File: src/rtl/kes_mem_pkg.sv
// Shared constants and types for the KES memory arbiter.
package kes_mem_pkg;

  // Default SRAM256x32 geometry.
  localparam int KES_AW = 8;
  localparam int KES_DW = 32;

  // Requester indices: CPU fetch/operand/store path and loader/debug port.
  localparam int REQ_CPU    = 0;
  localparam int REQ_LOADER = 1;

  // Transaction sequencer states.
  typedef enum logic [1:0] {
    ST_IDLE    = 2'd0,
    ST_ISSUE   = 2'd1,
    ST_RELEASE = 2'd2
  } state_t;

endpackage

File: src/rtl/kes_rr_arb2.sv
// Two-way winner select: a lone request always wins; on a tie, either
// requester 0 wins (fixed priority) or the one that did not win last time.
module kes_rr_arb2
  import kes_mem_pkg::*;
#(
  parameter int FIXED_PRI = 0
)(
  input  logic [1:0] req,
  input  logic       last_winner,
  output logic [1:0] gnt,
  output logic       winner
);

  // Combinational one-hot grant plus the index of the winner.
  always_comb begin
    gnt    = 2'b00;
    winner = 1'b0;
    case (req)
      2'b01: begin
        gnt    = 2'b01;
        winner = 1'(REQ_CPU);
      end
      2'b10: begin
        gnt    = 2'b10;
        winner = 1'(REQ_LOADER);
      end
      2'b11: begin
        if ((FIXED_PRI != 0) || (last_winner == 1'(REQ_LOADER))) begin
          gnt    = 2'b01;
          winner = 1'(REQ_CPU);
        end else begin
          gnt    = 2'b10;
          winner = 1'(REQ_LOADER);
        end
      end
      default: begin
        gnt    = 2'b00;
        winner = 1'b0;
      end
    endcase
  end

endmodule

File: src/rtl/kes_mem_arbiter.sv
// Arbitrates the single SRAM start/write/done port between the KES CPU
// (requester 0) and the loader/debug port (requester 1).
//
// Handshake: a requester raises reqN with weN/addrN/wdataN stable and keeps
// req high until ackN. ackN is a one-cycle pulse, and errN pulses with it
// when the SRAM never answered. The granted requester's fields are captured
// at grant, so changing them (or dropping req) afterwards has no effect on
// the transaction in flight. Towards the SRAM, mem_start stays high until
// mem_done is seen (or the timeout hits); a new start is only issued once
// mem_done has been observed low again.
module kes_mem_arbiter
  import kes_mem_pkg::*;
#(
  parameter int AW        = KES_AW,
  parameter int DW        = KES_DW,
  parameter int TIMEOUT   = 64,
  parameter int FIXED_PRI = 0
)(
  input  logic          clk,
  input  logic          reset,
  input  logic          req0,
  input  logic          req1,
  input  logic          we0,
  input  logic          we1,
  input  logic [AW-1:0] addr0,
  input  logic [AW-1:0] addr1,
  input  logic [DW-1:0] wdata0,
  input  logic [DW-1:0] wdata1,
  output logic          ack0,
  output logic          ack1,
  output logic          err0,
  output logic          err1,
  output logic [DW-1:0] rdata,
  output logic [AW-1:0] mem_addr,
  output logic [DW-1:0] mem_wdata,
  output logic          mem_write,
  output logic          mem_start,
  input  logic          mem_done,
  input  logic [DW-1:0] mem_rdata,
  output logic [1:0]    grant,
  output logic          busy,
  output logic [1:0]    fsm_state
);

  // Last ISSUE count value before the transaction is abandoned.
  localparam logic [7:0] CNT_LAST = 8'(TIMEOUT - 1);

  state_t     state;
  logic [7:0] cnt;
  logic       last_winner;
  logic [1:0] req_vec;
  logic [1:0] arb_gnt;
  logic       arb_winner;

  assign req_vec[REQ_CPU]    = req0;
  assign req_vec[REQ_LOADER] = req1;

  // Current state is visible for debug and checkers.
  assign fsm_state = state;

  kes_rr_arb2 #(
    .FIXED_PRI (FIXED_PRI)
  ) u_arb (
    .req         (req_vec),
    .last_winner (last_winner),
    .gnt         (arb_gnt),
    .winner      (arb_winner)
  );

  // Transaction sequencer: grant in IDLE, wait for done or timeout in
  // ISSUE, then hold in RELEASE until the SRAM drops done.
  always_ff @(posedge clk or posedge reset) begin
    if (reset) begin
      state       <= ST_IDLE;
      cnt         <= 8'd0;
      last_winner <= 1'(REQ_LOADER);
      ack0        <= 1'b0;
      ack1        <= 1'b0;
      err0        <= 1'b0;
      err1        <= 1'b0;
      rdata       <= '0;
      mem_addr    <= '0;
      mem_wdata   <= '0;
      mem_write   <= 1'b0;
      mem_start   <= 1'b0;
      grant       <= 2'b00;
      busy        <= 1'b0;
    end else begin
      // Completion pulses last exactly one cycle.
      ack0 <= 1'b0;
      ack1 <= 1'b0;
      err0 <= 1'b0;
      err1 <= 1'b0;
      case (state)
        ST_IDLE: begin
          if (req_vec != 2'b00) begin
            if (arb_winner == 1'(REQ_LOADER)) begin
              mem_addr  <= addr1;
              mem_write <= we1;
              mem_wdata <= wdata1;
            end else begin
              mem_addr  <= addr0;
              mem_write <= we0;
              mem_wdata <= wdata0;
            end
            mem_start   <= 1'b1;
            grant       <= arb_gnt;
            last_winner <= arb_winner;
            busy        <= 1'b1;
            cnt         <= 8'd0;
            state       <= ST_ISSUE;
          end
        end

        ST_ISSUE: begin
          if (mem_done) begin
            // Writes leave the shared read-data register alone.
            if (!mem_write) begin
              rdata <= mem_rdata;
            end
            mem_start <= 1'b0;
            ack0      <= grant[REQ_CPU];
            ack1      <= grant[REQ_LOADER];
            state     <= ST_RELEASE;
          end else if (cnt == CNT_LAST) begin
            mem_start <= 1'b0;
            ack0      <= grant[REQ_CPU];
            ack1      <= grant[REQ_LOADER];
            err0      <= grant[REQ_CPU];
            err1      <= grant[REQ_LOADER];
            state     <= ST_RELEASE;
          end else begin
            cnt <= cnt + 8'd1;
          end
        end

        ST_RELEASE: begin
          // A late done after a timeout simply extends this wait.
          if (!mem_done) begin
            grant <= 2'b00;
            cnt   <= 8'd0;
            busy  <= 1'b0;
            state <= ST_IDLE;
          end
        end

        default: begin
          mem_start <= 1'b0;
          grant     <= 2'b00;
          cnt       <= 8'd0;
          busy      <= 1'b0;
          state     <= ST_IDLE;
        end
      endcase
    end
  end

endmodule

File: config.mk
export PLATFORM = asap7
export DESIGN_NAME = kes_mem_arbiter
export DESIGN_NICKNAME = d
export VERILOG_FILES = /design/src/rtl/kes_mem_pkg.sv /design/src/rtl/kes_rr_arb2.sv /design/src/rtl/kes_mem_arbiter.sv
export SDC_FILE = /design/constraint.sdc
export NUM_CORES = 1
export LEC_CHECK = 0
export BUFFER_PORTS_ARGS = -buffer_cell BUFx4_ASAP7_75t_R
export CAP_MARGIN = 20
export CORE_ASPECT_RATIO = 0.75
export CORE_MARGIN = 1
export CORE_UTILIZATION = 49
export CORNER = TC
export DETAILED_ROUTE_END_ITERATION = 7
export GPL_ROUTABILITY_DRIVEN = 0
export PLACE_DENSITY_LB_ADDON = 0.15
export SLEW_MARGIN = 10
export SYNTH_ARGS = -nofsm -noshare
export SYNTH_HDL_FRONTEND = slang
export SYNTH_SLANG_ARGS = --single-unit
File: constraint.sdc
# times in ps, capacitances in fF
create_clock -name clk -period 520 [get_ports clk]
set_input_delay 52 -clock clk [delete_from_list [all_inputs] [get_ports clk]]
set_output_delay 52 -clock clk [all_outputs]
set_load 5 [all_outputs]
==> summary.txt, run 1 <==
Status
  • Status: finished clean

Clocking
  • Worst-path clk slew: 31 ps
  • CTS root buf: BUFx4
  • Post-cts sizing count: 0
  • Clock Path Buffers: 2
  • CTS tree: built
  • CTS Buf Count: 9
  • Worst-Skew Late Latency: 68 ps
  • Hold_buf cts: 0
  • CTS H-Tree Depth: 3
  • Post-CTS setup buffer count: 0
  • Sink Count: 92

Setup path
  • Reg2reg path depth: 5
  • CP Max Fanout: 87
  • Worst Path Required: 566 ps
  • Setup crit start kind: flop
  • R2R Path Start: fsm_state[1]
  • Slowest-stage cell, CP: DFFASRHQNx1
  • Reg-to-reg endpoint: mem_wdata[30]
  • CP Data Arrival Time: 397 ps
  • CP Cell Sequence: INVx3, OR3x1, BUFx6f, AOI211x1, AOI21x1
  • Delay-heaviest family, CP: flip-flops
  • Setup CP Type: flop to flop
  • Reg2reg setup slack: 169 ps
  • Crit. End Element: flop
  • Largest stage delay, worst path: 104 ps
  • Buf/Inv on CP: 2

Synth
  • Synth top area cells: DFFASRHQNx1 48%, AOI211x1 9.9%, AOI21x1 6.7%
  • Top FF cell, synth: DFFASRHQNx1
  • Flops & latches, synth: 92
  • Warnings from Yosys: 1
  • Synth cell count leaders: 94 x INVx1, 92 x DFFASRHQNx1, 42 x AOI21x1, 42 x OA211x2, 41 x AOI211x1
  • Cell variety after synth: 35
  • Post-synth ARST share: 100%
  • Synth top area share: 48.0%
  • Mapped Area: 72.7 µm²
  • Syn_area_per_cell: 0.152 µm²
  • Post-Syn Instances: 478
  • Area leader, netlist: DFFASRHQNx1
  • Seq/Total Area, Yosys: 48.0%
  • Most frequent cell after synthesis: INVx1

Worst hold path
  • Hold path depth: 2
  • Hold Crit Class: input pin to flop
  • Hold_sp: mem_rdata[13]
  • Worst Hold End: rdata[13]

Power
  • Worst VDD drop: 0.00388 V
  • Pwr dens: 12300 nW/µm²
  • Leak: 69.6 nW
  • Overall Power: 0.00121 W
  • Logic gate share of total power: 54.9%
  • Clock power frac: 10.6%
  • Cell Int Power: 0.000675 W
  • NetSw: 0.000536 W
  • Switching part of the total power: 44.3%
  • Seq pwr share: 34.5%

Global route
  • Vias in the first global route: 5431
  • First-pass GRT wire length: 2.71 mm
  • Largest net degree at the start of global routing: 88
  • GR Overflow Total: 0
  • Total track usage: 10.2%

Finish
  • Post-layout net count: 870
  • Share of cells above drive strength 1: 41.3%
  • Final instance area: 98.5 µm²
  • Antenna cells: 0
  • Synth-to-Final Area Change: 35.4%

Detailed routing
  • Detail Route M4 WL: 212 µm
  • WL per Instance: 2.01 µm
  • DRC violations left: 0
  • 1st-pass router iterations: 6
  • M3 routed WL: 753 µm
  • Via count: 5655
  • Vias per cell: 6.80
  • Routed length on M2: 603 µm
  • Total wire length: 1.67 mm
  • DRT iter0 DRCs: 165
  • Final antenna-violating net count: 0

STA
  • TNS Setup: 0 ps
  • Final setup margin: 169 ps
  • Final Cycle Share: 67.5%
  • Final max-slew violation count: 0
  • Fmax: 2850 MHz
  • Max_slew headroom: 17.5%
  • WHS: 9.21 ps
  • Fin. Hold Viols: 0
  • Setup Viol. Count Final: 0
  • RSZ-0062 raised after global routing: no
  • Worst clock skew: 5.09 ps
  • Fin crit period: 351 ps
  • Slew @ Worst Pin: 264 ps

Floorplanning
  • Site row count: 38
  • Die Wd: 16.1 µm
  • Initial Utilization: 50.7%
  • Die height: 12.5 µm
  • Full die area: 202 µm²
  • Core area: 143 µm²
  • # IOs: 202

Placement
  • Post-DP Area: 96.3 µm²
  • Port Buffers: 201
  • HPWL Detailed: 1.26 mm
  • DP Worst Slack: 199 ps

Flow run
  • MaxCap Viol Count: 0
## flip-flops by register name, summed over array words and instances, names as in the netlist, 2 cells and up
register / flops
fsm_state: 2
rdata: 32
mem_addr: 8
grant: 2
cnt: 8
mem_wdata: 32
## logic make-up (layout without fill, tap and decap cells)
logic type,count (synthesis),after routing,synth area share (%)
compound gates,181,181,31.7
buf+inv,133,320,11.2
flops,92,92,48.0
simple gates,71,71,9.06
other cells,1,92,0.0602
## metrics by stage
step	std cells	utilization (%)
after floorplan	569	-
after global placement	816	67.1
after detailed placement	816	67.1
after CTS	832	68.6
after global routing	832	68.6
final	832	68.6
## routing by layer
metal | global-route usage, % | vias to the layer above
M7 | 0 | -
M6 | 0 | 0
M4 | 4.77 | 123
M5 | 4.01 | 4
M1 | - | 2066
M3 | 18.4 | 414
M2 | 23.5 | 3048
## power by group through the flow
stage / Sequential (W) / Combinational (W) / Clock, W
2_1_floorplan: 0.000412 / 0.000490 / 0
3_3_place_gp: 0.000423 / 0.000657 / 0
3_5_place_dp: 0.000424 / 0.000664 / 0
4_1_cts: 0.000417 / 0.000665 / 0.000131
5_1_grt: 0.000424 / 0.000690 / 0.000138
6_report: 0.000417 / 0.000665 / 0.000129
## worst max-delay path by stage
| stage | startpoint | endpoint | slack (ps) | cells past startpoint |
|---|---|---|---|---|
| 2_1_floorplan | reset | last_winner | 117 | 1 |
| 3_3_place_gp | fsm_state[1] | rdata[20] | 201 | 5 |
| 3_5_place_dp | fsm_state[1] | rdata[24] | 199 | 5 |
| 4_1_cts | fsm_state[1] | rdata[24] | 195 | 5 |
| 5_1_grt | fsm_state[1] | mem_wdata[30] | 168 | 5 |
| 6_report | fsm_state[1] | mem_wdata[30] | 169 | 5 |
## layout by cell type, fill, tap and decap left out, drive strengths merged
cell,count
AOI211,41
AND5,1
AOI22,1
AO21,11
OAI21,3
NAND2,35
AOI21,42
OA31,1
AO32,1
AND3,7
AND4,3
OR5,1
OAI22,5
OA21,32
AND2,1
NOR3,2
CKINVDC,2
OR2,4
DFFASRHQN,92
BUF,218
AO221,1
TIEHI,92
OA22,1
NOR2,9
OR3,4
OR4,4
OA211,42
INV,100
## area by class of cell
class	instances	area [µm²]
fill	759	45.0
sequential	92	34.9
multi-input combinational	252	29.7
timing repair buffer	208	21.2
inverter	96	4.29
tie	92	4.02
tap	76	2.22
clock buffer	10	1.12
clock inverter	6	1.09
Note: power is estimated with default switching activity, not from simulation.
==> run 2, diff against run 1 <==
--- a/config.mk
+++ b/config.mk
@@ -5,11 +5,12 @@
 export SDC_FILE = /design/constraint.sdc
 export NUM_CORES = 1
 export LEC_CHECK = 0
+export ABC_AREA = 1
 export BUFFER_PORTS_ARGS = -buffer_cell BUFx4_ASAP7_75t_R
 export CAP_MARGIN = 20
 export CORE_ASPECT_RATIO = 0.75
 export CORE_MARGIN = 1
-export CORE_UTILIZATION = 49
+export CORE_UTILIZATION = 46
 export CORNER = TC
 export DETAILED_ROUTE_END_ITERATION = 7
 export GPL_ROUTABILITY_DRIVEN = 0
==> constraint.sdc (replaced) <==
# times in ps, capacitances in fF
create_clock -name clk -period 320 [get_ports clk]
set_input_delay 32 -clock clk [delete_from_list [all_inputs] [get_ports clk]]
set_output_delay 32 -clock clk [all_outputs]
set_load 5 [all_outputs]
==> summary.txt, run 2 <==
Flow run
  • MaxCap Viol Count: 0 (unchanged)

Floorplanning
  • Initial Utilization: 47.4% (was 50.7%)
  • Die Wd: 16.4 µm (was 16.1 µm)
  • # IOs: 202 (unchanged)
  • Die height: 12.8 µm (was 12.5 µm)
  • Core area: 151 µm² (was 143 µm²)
  • Full die area: 210 µm² (was 202 µm²)
  • Site row count: 39 (was 38)

Global route
  • First-pass GRT wire length: 2.71 mm (about the same)
  • GR Overflow Total: 0 (unchanged)
  • Vias in the first global route: 5561 (was 5431)
  • Largest net degree at the start of global routing: 65 (was 88)
  • Total track usage: 9.95% (was 10.2%)

Setup path
  • Buf/Inv on CP: 2 (unchanged)
  • Reg2reg path depth: 5 (unchanged)
  • Worst Path Required: 369 ps (was 566 ps)
  • Slowest-stage cell, CP: DFFASRHQNx1 (unchanged)
  • Setup crit start kind: flop (unchanged)
  • R2R Path Start: fsm_state[1] (unchanged)
  • CP Data Arrival Time: 336 ps (was 397 ps)
  • Delay-heaviest family, CP: flip-flops (unchanged)
  • Setup CP Type: flop to flop (unchanged)
  • Reg2reg setup slack: 34 ps (was 169 ps)
  • CP Cell Sequence: INVx5, NOR2x2, AND3x1, BUFx6f, AO21x2 (was INVx3, OR3x1, BUFx6f, AOI211x1, AOI21x1)
  • CP Max Fanout: 64 (was 87)
  • Reg-to-reg endpoint: rdata[2] (was mem_wdata[30])
  • Crit. End Element: flop (unchanged)
  • Largest stage delay, worst path: 82 ps (was 104 ps)

Clocking
  • Post-CTS setup buffer count: 0 (unchanged)
  • Worst-Skew Late Latency: 66 ps (was 68 ps)
  • CTS Buf Count: 9 (unchanged)
  • CTS H-Tree Depth: 3 (unchanged)
  • Sink Count: 92 (unchanged)
  • Worst-path clk slew: 27 ps (was 31 ps)
  • CTS tree: built (unchanged)
  • Clock Path Buffers: 2 (unchanged)
  • CTS root buf: BUFx4 (unchanged)

Synth
  • Post-synth ARST share: 100% (unchanged)
  • Post-Syn Instances: 525 (was 478)
  • Syn_area_per_cell: 0.136 µm² (was 0.152 µm²)
  • Cell variety after synth: 25 (was 35)
  • Most frequent cell after synthesis: INVx1 (unchanged)
  • Mapped Area: 71.4 µm² (was 72.7 µm²)
  • Top FF cell, synth: DFFASRHQNx1 (unchanged)
  • Flops & latches, synth: 92 (unchanged)
  • Area leader, netlist: DFFASRHQNx1 (unchanged)
  • Seq/Total Area, Yosys: 48.8% (was 48.0%)
  • Synth top area share: 48.8% (was 48.0%)
  • Synth cell count leaders: 96 x INVx1, 92 x DFFASRHQNx1, 52 x NAND2x1 (was 94 x INVx1, 92 x DFFASRHQNx1, 42 x AOI21x1, 42 x OA211x2, 41 x AOI211x1)
  • Warnings from Yosys: 1 (unchanged)
  • Synth top area cells: DFFASRHQNx1 49%, NAND2x1 6.4%, AO21x1 6.0% (was DFFASRHQNx1 48%, AOI211x1 9.9%, AOI21x1 6.7%)

Detailed routing
  • 1st-pass router iterations: 3 (was 6)
  • Detail Route M4 WL: 241 µm (was 212 µm)
  • DRT iter0 DRCs: 116 (was 165)
  • M3 routed WL: 718 µm (was 753 µm)
  • Via count: 5722 (was 5655)
  • DRC violations left: 0 (unchanged)
  • Final antenna-violating net count: 0 (unchanged)
  • WL per Instance: 1.81 µm (was 2.01 µm)
  • Routed length on M2: 622 µm (was 603 µm)
  • Total wire length: 1.68 mm (was 1.67 mm)
  • Vias per cell: 6.20 (was 6.80)

STA
  • Fmax: 3490 MHz (was 2850 MHz)
  • Final Cycle Share: 89.5% (was 67.5%)
  • Setup Viol. Count Final: 0 (unchanged)
  • RSZ-0062 raised after global routing: no (unchanged)
  • Fin crit period: 286 ps (was 351 ps)
  • Final setup margin: 33.5 ps (was 169 ps)
  • Slew @ Worst Pin: 139 ps (was 264 ps)
  • TNS Setup: 0 ps (unchanged)
  • Max_slew headroom: 56.4% (was 17.5%)
  • Final max-slew violation count: 0 (unchanged)
  • Fin. Hold Viols: 0 (unchanged)
  • Worst clock skew: 4.17 ps (was 5.09 ps)

Finish
  • Post-layout net count: 959 (was 870)
  • Final Util: 66.8% (was 68.6%)
  • Most common cell after layout, fill and taps aside: BUFx4 (unchanged)
  • Number of fill cells in the layout: 775 (was 759)
  • Largest registers: mem_wdata x32, rdata x32 (unchanged)
  • Most frequent cells in the layout: 210 x BUFx4, 95 x INVx1, 92 x DFFASRHQNx1, 92 x TIEHIx1, 52 x NAND2x1 (was 210 x BUFx4, 93 x INVx1, 92 x DFFASRHQNx1, 92 x TIEHIx1)
  • Synth-to-Final Area Change: 40.9% (was 35.4%)
  • Share of cells above drive strength 1: 40.4% (was 41.3%)
  • Antenna cells: 0 (unchanged)
  • Final instance area: 101 µm² (was 98.5 µm²)

Placement
  • DP Worst Slack: 37.1 ps (was 199 ps)
  • Post-DP Area: 96.2 µm² (was 96.3 µm²)
  • HPWL Detailed: 1.28 mm (was 1.26 mm)
  • Port Buffers: 201 (unchanged)

Worst hold path
  • Worst Hold End: mem_addr[3] (was rdata[13])
  • Hold_sp: addr1[3] (was mem_rdata[13])
  • Hold path depth: 3 (was 2)
  • Hold Crit Class: input pin to flop (unchanged)

Power
  • Worst VDD drop: 0.00714 V (was 0.00388 V)
  • Leak: 74.1 nW (was 69.6 nW)
  • Pwr dens: 21200 nW/µm² (was 12300 nW/µm²)

Status
  • Status: finished clean (unchanged)
[run 2: cell count changes after synthesis, moves of 6 or more]
| cell | change |
|---|---|
| OA211x2 | -42 |
| AO21x2 | +27 |
| AND3x1 | +37 |
| BUFx6f | -6 |
| NAND2x1 | +17 |
| AO21x1 | +39 |
| NOR2x1 | +38 |
| AOI21x1 | -37 |
| OA21x2 | +9 |
| OAI21x1 | +16 |
| AOI211x1 | -41 |
[run 2: metal layers]
metal / vias to the layer above / GRT usage, % / share of wire (%)
M5: 2 / 3.72 / 5.5
M7: - / 0 / 0
M1: 2184 / - / -
M2: 3010 / 22.7 / 37
M3: 414 / 17.5 / 43
M4: 110 / 5.81 / 14
M6: 2 / 0 / 0
[run 2: timing repair]
| action | in CTS | in global routing |
|---|---|---|
| hold buffers | 33 | 0 |
| hold endpoints to repair | 54 | 0 |
| resized for setup | 0 | 0 |
[run 2: tightest hold or removal path, stage by stage]
cell and delay (ps):
BUFx4 22, AND3x1 16, OA21x2 22
[run 2: cell families (layout without fill, tap and decap cells)]
group | Yosys count | count (layout) | synth area share [%]
AOI/OAI and AO/OA | 144 | 144 | 20.2
buffers and inverters | 130 | 359 | 11.1
DFF | 92 | 92 | 48.8
other | 1 | 92 | 0.0612
and+or+nand+nor | 158 | 158 | 19.8
[run 2: report_power, final]
part	internal (W)	leakage (nW)	switching, W	total [W]
Combinational	0.000591	55.5	0.000645	0.00124
Sequential	0.000555	16.0	0.000121	0.000676
Clock	0.000103	2.55	0.000117	0.000221
[run 2: through the flow]
stage	power, W	std cells	hold WS [ps]
floorplan	0.00157	616	39.9
global placement	0.00191	874	56.8
detailed placement	0.00192	874	56.8
CTS	0.00214	923	4.25
global route	0.00221	923	0.0820
finish	0.00213	923	6.62
[run 2: worst max path at each step]
stage	end	slack [ps]	startpoint	cells past startpoint
floorplan	cnt[1]	62	fsm_state[0]	6
global placement	mem_wdata[17]	42	req1	7
detailed placement	mem_wdata[4]	37	req1	7
CTS	rdata[2]	41	fsm_state[1]	5
global route	rdata[5]	20	fsm_state[1]	6
finish	rdata[2]	34	fsm_state[1]	5
[run 2: final cells by class]
class	instances	area, µm²	share of cell area (%)
Clock buffer	13	1.68	1.67
Clock inverter	3	0.306	0.304
Inverter	99	4.48	4.45
Multi-Input combinational cell	302	28.6	28.4
Sequential cell	92	34.9	34.7
Tap cell	78	2.27	2.26
Tie cell	92	4.02	4.00
Timing Repair Buffer	244	24.4	24.2
==> run 3, diff against run 2 <==
--- a/config.mk
+++ b/config.mk
@@ -10,12 +10,11 @@
 export CAP_MARGIN = 20
 export CORE_ASPECT_RATIO = 0.75
 export CORE_MARGIN = 1
-export CORE_UTILIZATION = 46
+export CORE_UTILIZATION = 30
 export CORNER = TC
 export DETAILED_ROUTE_END_ITERATION = 7
 export GPL_ROUTABILITY_DRIVEN = 0
 export PLACE_DENSITY_LB_ADDON = 0.15
-export SLEW_MARGIN = 10
 export SYNTH_ARGS = -nofsm -noshare
 export SYNTH_HDL_FRONTEND = slang
 export SYNTH_SLANG_ARGS = --single-unit
==> summary.txt, run 3 (synthesis gave the netlist of run 2 again) <==
Clocking
  • CTS H-Tree Depth: 3 (unchanged)
  • Worst-path clk slew: 31 ps (was 27 ps)
  • Worst-Skew Late Latency: 67 ps (was 66 ps)
  • CTS tree: built (unchanged)
  • CTS Buf Count: 9 (unchanged)
  • Sink Count: 92 (unchanged)
  • Clock Path Buffers: 2 (unchanged)
  • CTS root buf: BUFx4 (unchanged)

Floorplanning
  • # IOs: 202 (unchanged)
  • Die Wd: 19.8 µm (was 16.4 µm)
  • Die height: 15.4 µm (was 12.8 µm)
  • Core area: 235 µm² (was 151 µm²)
  • Full die area: 304 µm² (was 210 µm²)
  • Initial Utilization: 30.4% (was 47.4%)
  • Site row count: 49 (was 39)

STA
  • Max_slew headroom: 52.1% (was 56.4%)
  • Slew @ Worst Pin: 153 ps (was 139 ps)
  • RSZ-0062 raised after global routing: no (unchanged)
  • Fmax: 3400 MHz (was 3490 MHz)
  • Final Cycle Share: 92.0% (was 89.5%)
  • TNS Setup: 0 ps (unchanged)
  • WHS: 5.79 ps (was 6.62 ps)
  • Fin crit period: 294 ps (was 286 ps)
  • Worst clock skew: 4.82 ps (was 4.17 ps)
  • Fin. Hold Viols: 0 (unchanged)
  • Setup Viol. Count Final: 0 (unchanged)
  • Final max-slew violation count: 0 (unchanged)

Detailed routing
  • 1st-pass router iterations: 3 (unchanged)
  • DRC violations left: 0 (unchanged)
  • WL per Instance: 1.91 µm (was 1.81 µm)
  • Final antenna-violating net count: 0 (unchanged)
  • Total wire length: 1.87 mm (was 1.68 mm)
  • DRT iter0 DRCs: 136 (was 116)
  • Vias per cell: 5.91 (was 6.20)
  • Via count: 5783 (was 5722)

Finish
  • Synth-to-Final Area Change: 45.7% (was 40.9%)
  • Most common cell after layout, fill and taps aside: BUFx4 (unchanged)
  • Multi-input logic area: 28.9 µm² (was 28.6 µm²)
  • Largest registers: mem_wdata x32, rdata x32 (unchanged)
  • Share of cells above drive strength 1: 43.4% (was 40.4%)
  • Post-layout net count: 994 (was 959)
  • Register Area: 34.9 µm² (unchanged)
  • Antenna cells: 0 (unchanged)
  • Most frequent cells in the layout: 210 x BUFx4, 95 x INVx1, 92 x DFFASRHQNx1, 92 x TIEHIx1, 63 x BUFx2 (was 210 x BUFx4, 95 x INVx1, 92 x DFFASRHQNx1, 92 x TIEHIx1, 52 x NAND2x1)
  • Number of fill cells in the layout: 1212 (was 775)

Setup path
  • CP Max Fanout: 86 (was 64)
  • Reg2reg path depth: 5 (unchanged)
  • Crit. End Element: flop (unchanged)
  • CP Data Arrival Time: 345 ps (was 336 ps)
  • Setup CP Type: flop to flop (unchanged)
  • Setup crit start kind: flop (unchanged)
  • Worst Path Required: 371 ps (was 369 ps)

Worst hold path
  • Hold Crit Class: input pin to async pin (was input pin to flop)

Global route
  • Largest net degree at the start of global routing: 87 (was 65)
  • Total track usage: 7.53% (was 9.95%)
  • GR Layer Usage M4: 4.28% (was 5.81%)
  • M2 usage: 16.9% (was 22.7%)
  • First-pass GRT wire length: 2.86 mm (was 2.71 mm)
  • Vias in the first global route: 5532 (was 5561)
  • GR peak layer: M2 (unchanged)
  • GR Overflow Total: 0 (unchanged)
  • GR Layer Usage M3: 13.5% (was 17.5%)

Power
  • Leak: 76.9 nW (was 74.1 nW)
  • Worst VDD drop: 0.00587 V (was 0.00714 V)
  • Pwr dens: 20500 nW/µm² (was 21200 nW/µm²)

Placement
  • Port Buffers: 201 (unchanged)
  • HPWL Detailed: 1.39 mm (was 1.28 mm)

Status
  • Status: finished clean (unchanged)

Flow run
  • MaxCap Viol Count: 0 (unchanged)
-- run 3: changes by cell type in the layout (fill, tap and decap cells not counted), sizes merged --
cell | before | now
BUF | 257 | 289
CKINVDC | 0 | 1
INV | 102 | 104
-- run 3: final cells by class --
cell class | instances | share of cell area, %
Tap cell | 98 | 2.75
Multi-Input combinational cell | 302 | 27.8
Timing Repair Buffer | 279 | 26.0
Inverter | 99 | 4.30
Sequential cell | 92 | 33.5
Clock buffer | 10 | 0.953
Tie cell | 92 | 3.87
Clock inverter | 6 | 0.757
-- run 3: final timing paths --
check                                     end         start  slack, ps
worst min-delay path                rdata[21]         reset          6
worst max register to register  mem_wdata[22]  fsm_state[1]         26
worst min register to register       grant[1]      grant[1]         56
max in group asynchronous           rdata[10]         reset        216
min in group clk                  mem_addr[0]      addr1[0]          6
worst max-delay path            mem_wdata[22]  fsm_state[1]         26
-- run 3: power breakdown --
group / leakage (nW) / internal (W) / switching, W / total [W]
clock: 1.85 / 0.0000649 / 0.000128 / 0.000193
combinational: 59.0 / 0.000605 / 0.000653 / 0.00126
sequential: 16.0 / 0.000554 / 0.000123 / 0.000677
-- run 3: stage by stage --
stage / cell area [µm²] / instances / power (W) / util [%] / worst slack (ps)
floorplan: 75.4 / 616 / 0.00157 / - / 62.3
global placement: 97.2 / 898 / 0.00192 / 41.4 / 48.1
detailed placement: 97.2 / 898 / 0.00192 / 41.4 / 43.2
CTS: 101 / 947 / 0.00212 / 43.1 / 40.2
global route: 104 / 978 / 0.00221 / 44.3 / 25.7
finish: 104 / 978 / 0.00213 / 44.3 / 25.7
-- run 3: repair_timing --
item                                    CTS  global route
resized for setup                         0             6
hold endpoints to repair                 49            29
setup buffers                             0             2
hold buffers                             33            29
endpoints found under the setup margin    0            24
-- run 3: per-layer routing --
layer | share of wire, % | wire length, µm
M2 | 39 | 739
M4 | 13 | 241
M6 | 0 | 0
M5 | 4.4 | 83
M3 | 43 | 808
M7 | 0 | 0
-- run 3: worst max-delay path: stages (launching register included) --
cell         delay, ps
DFFASRHQNx1         80
INVx5               17
OR3x1               51
BUFx24              46
NAND2x1             28
OA21x2              25
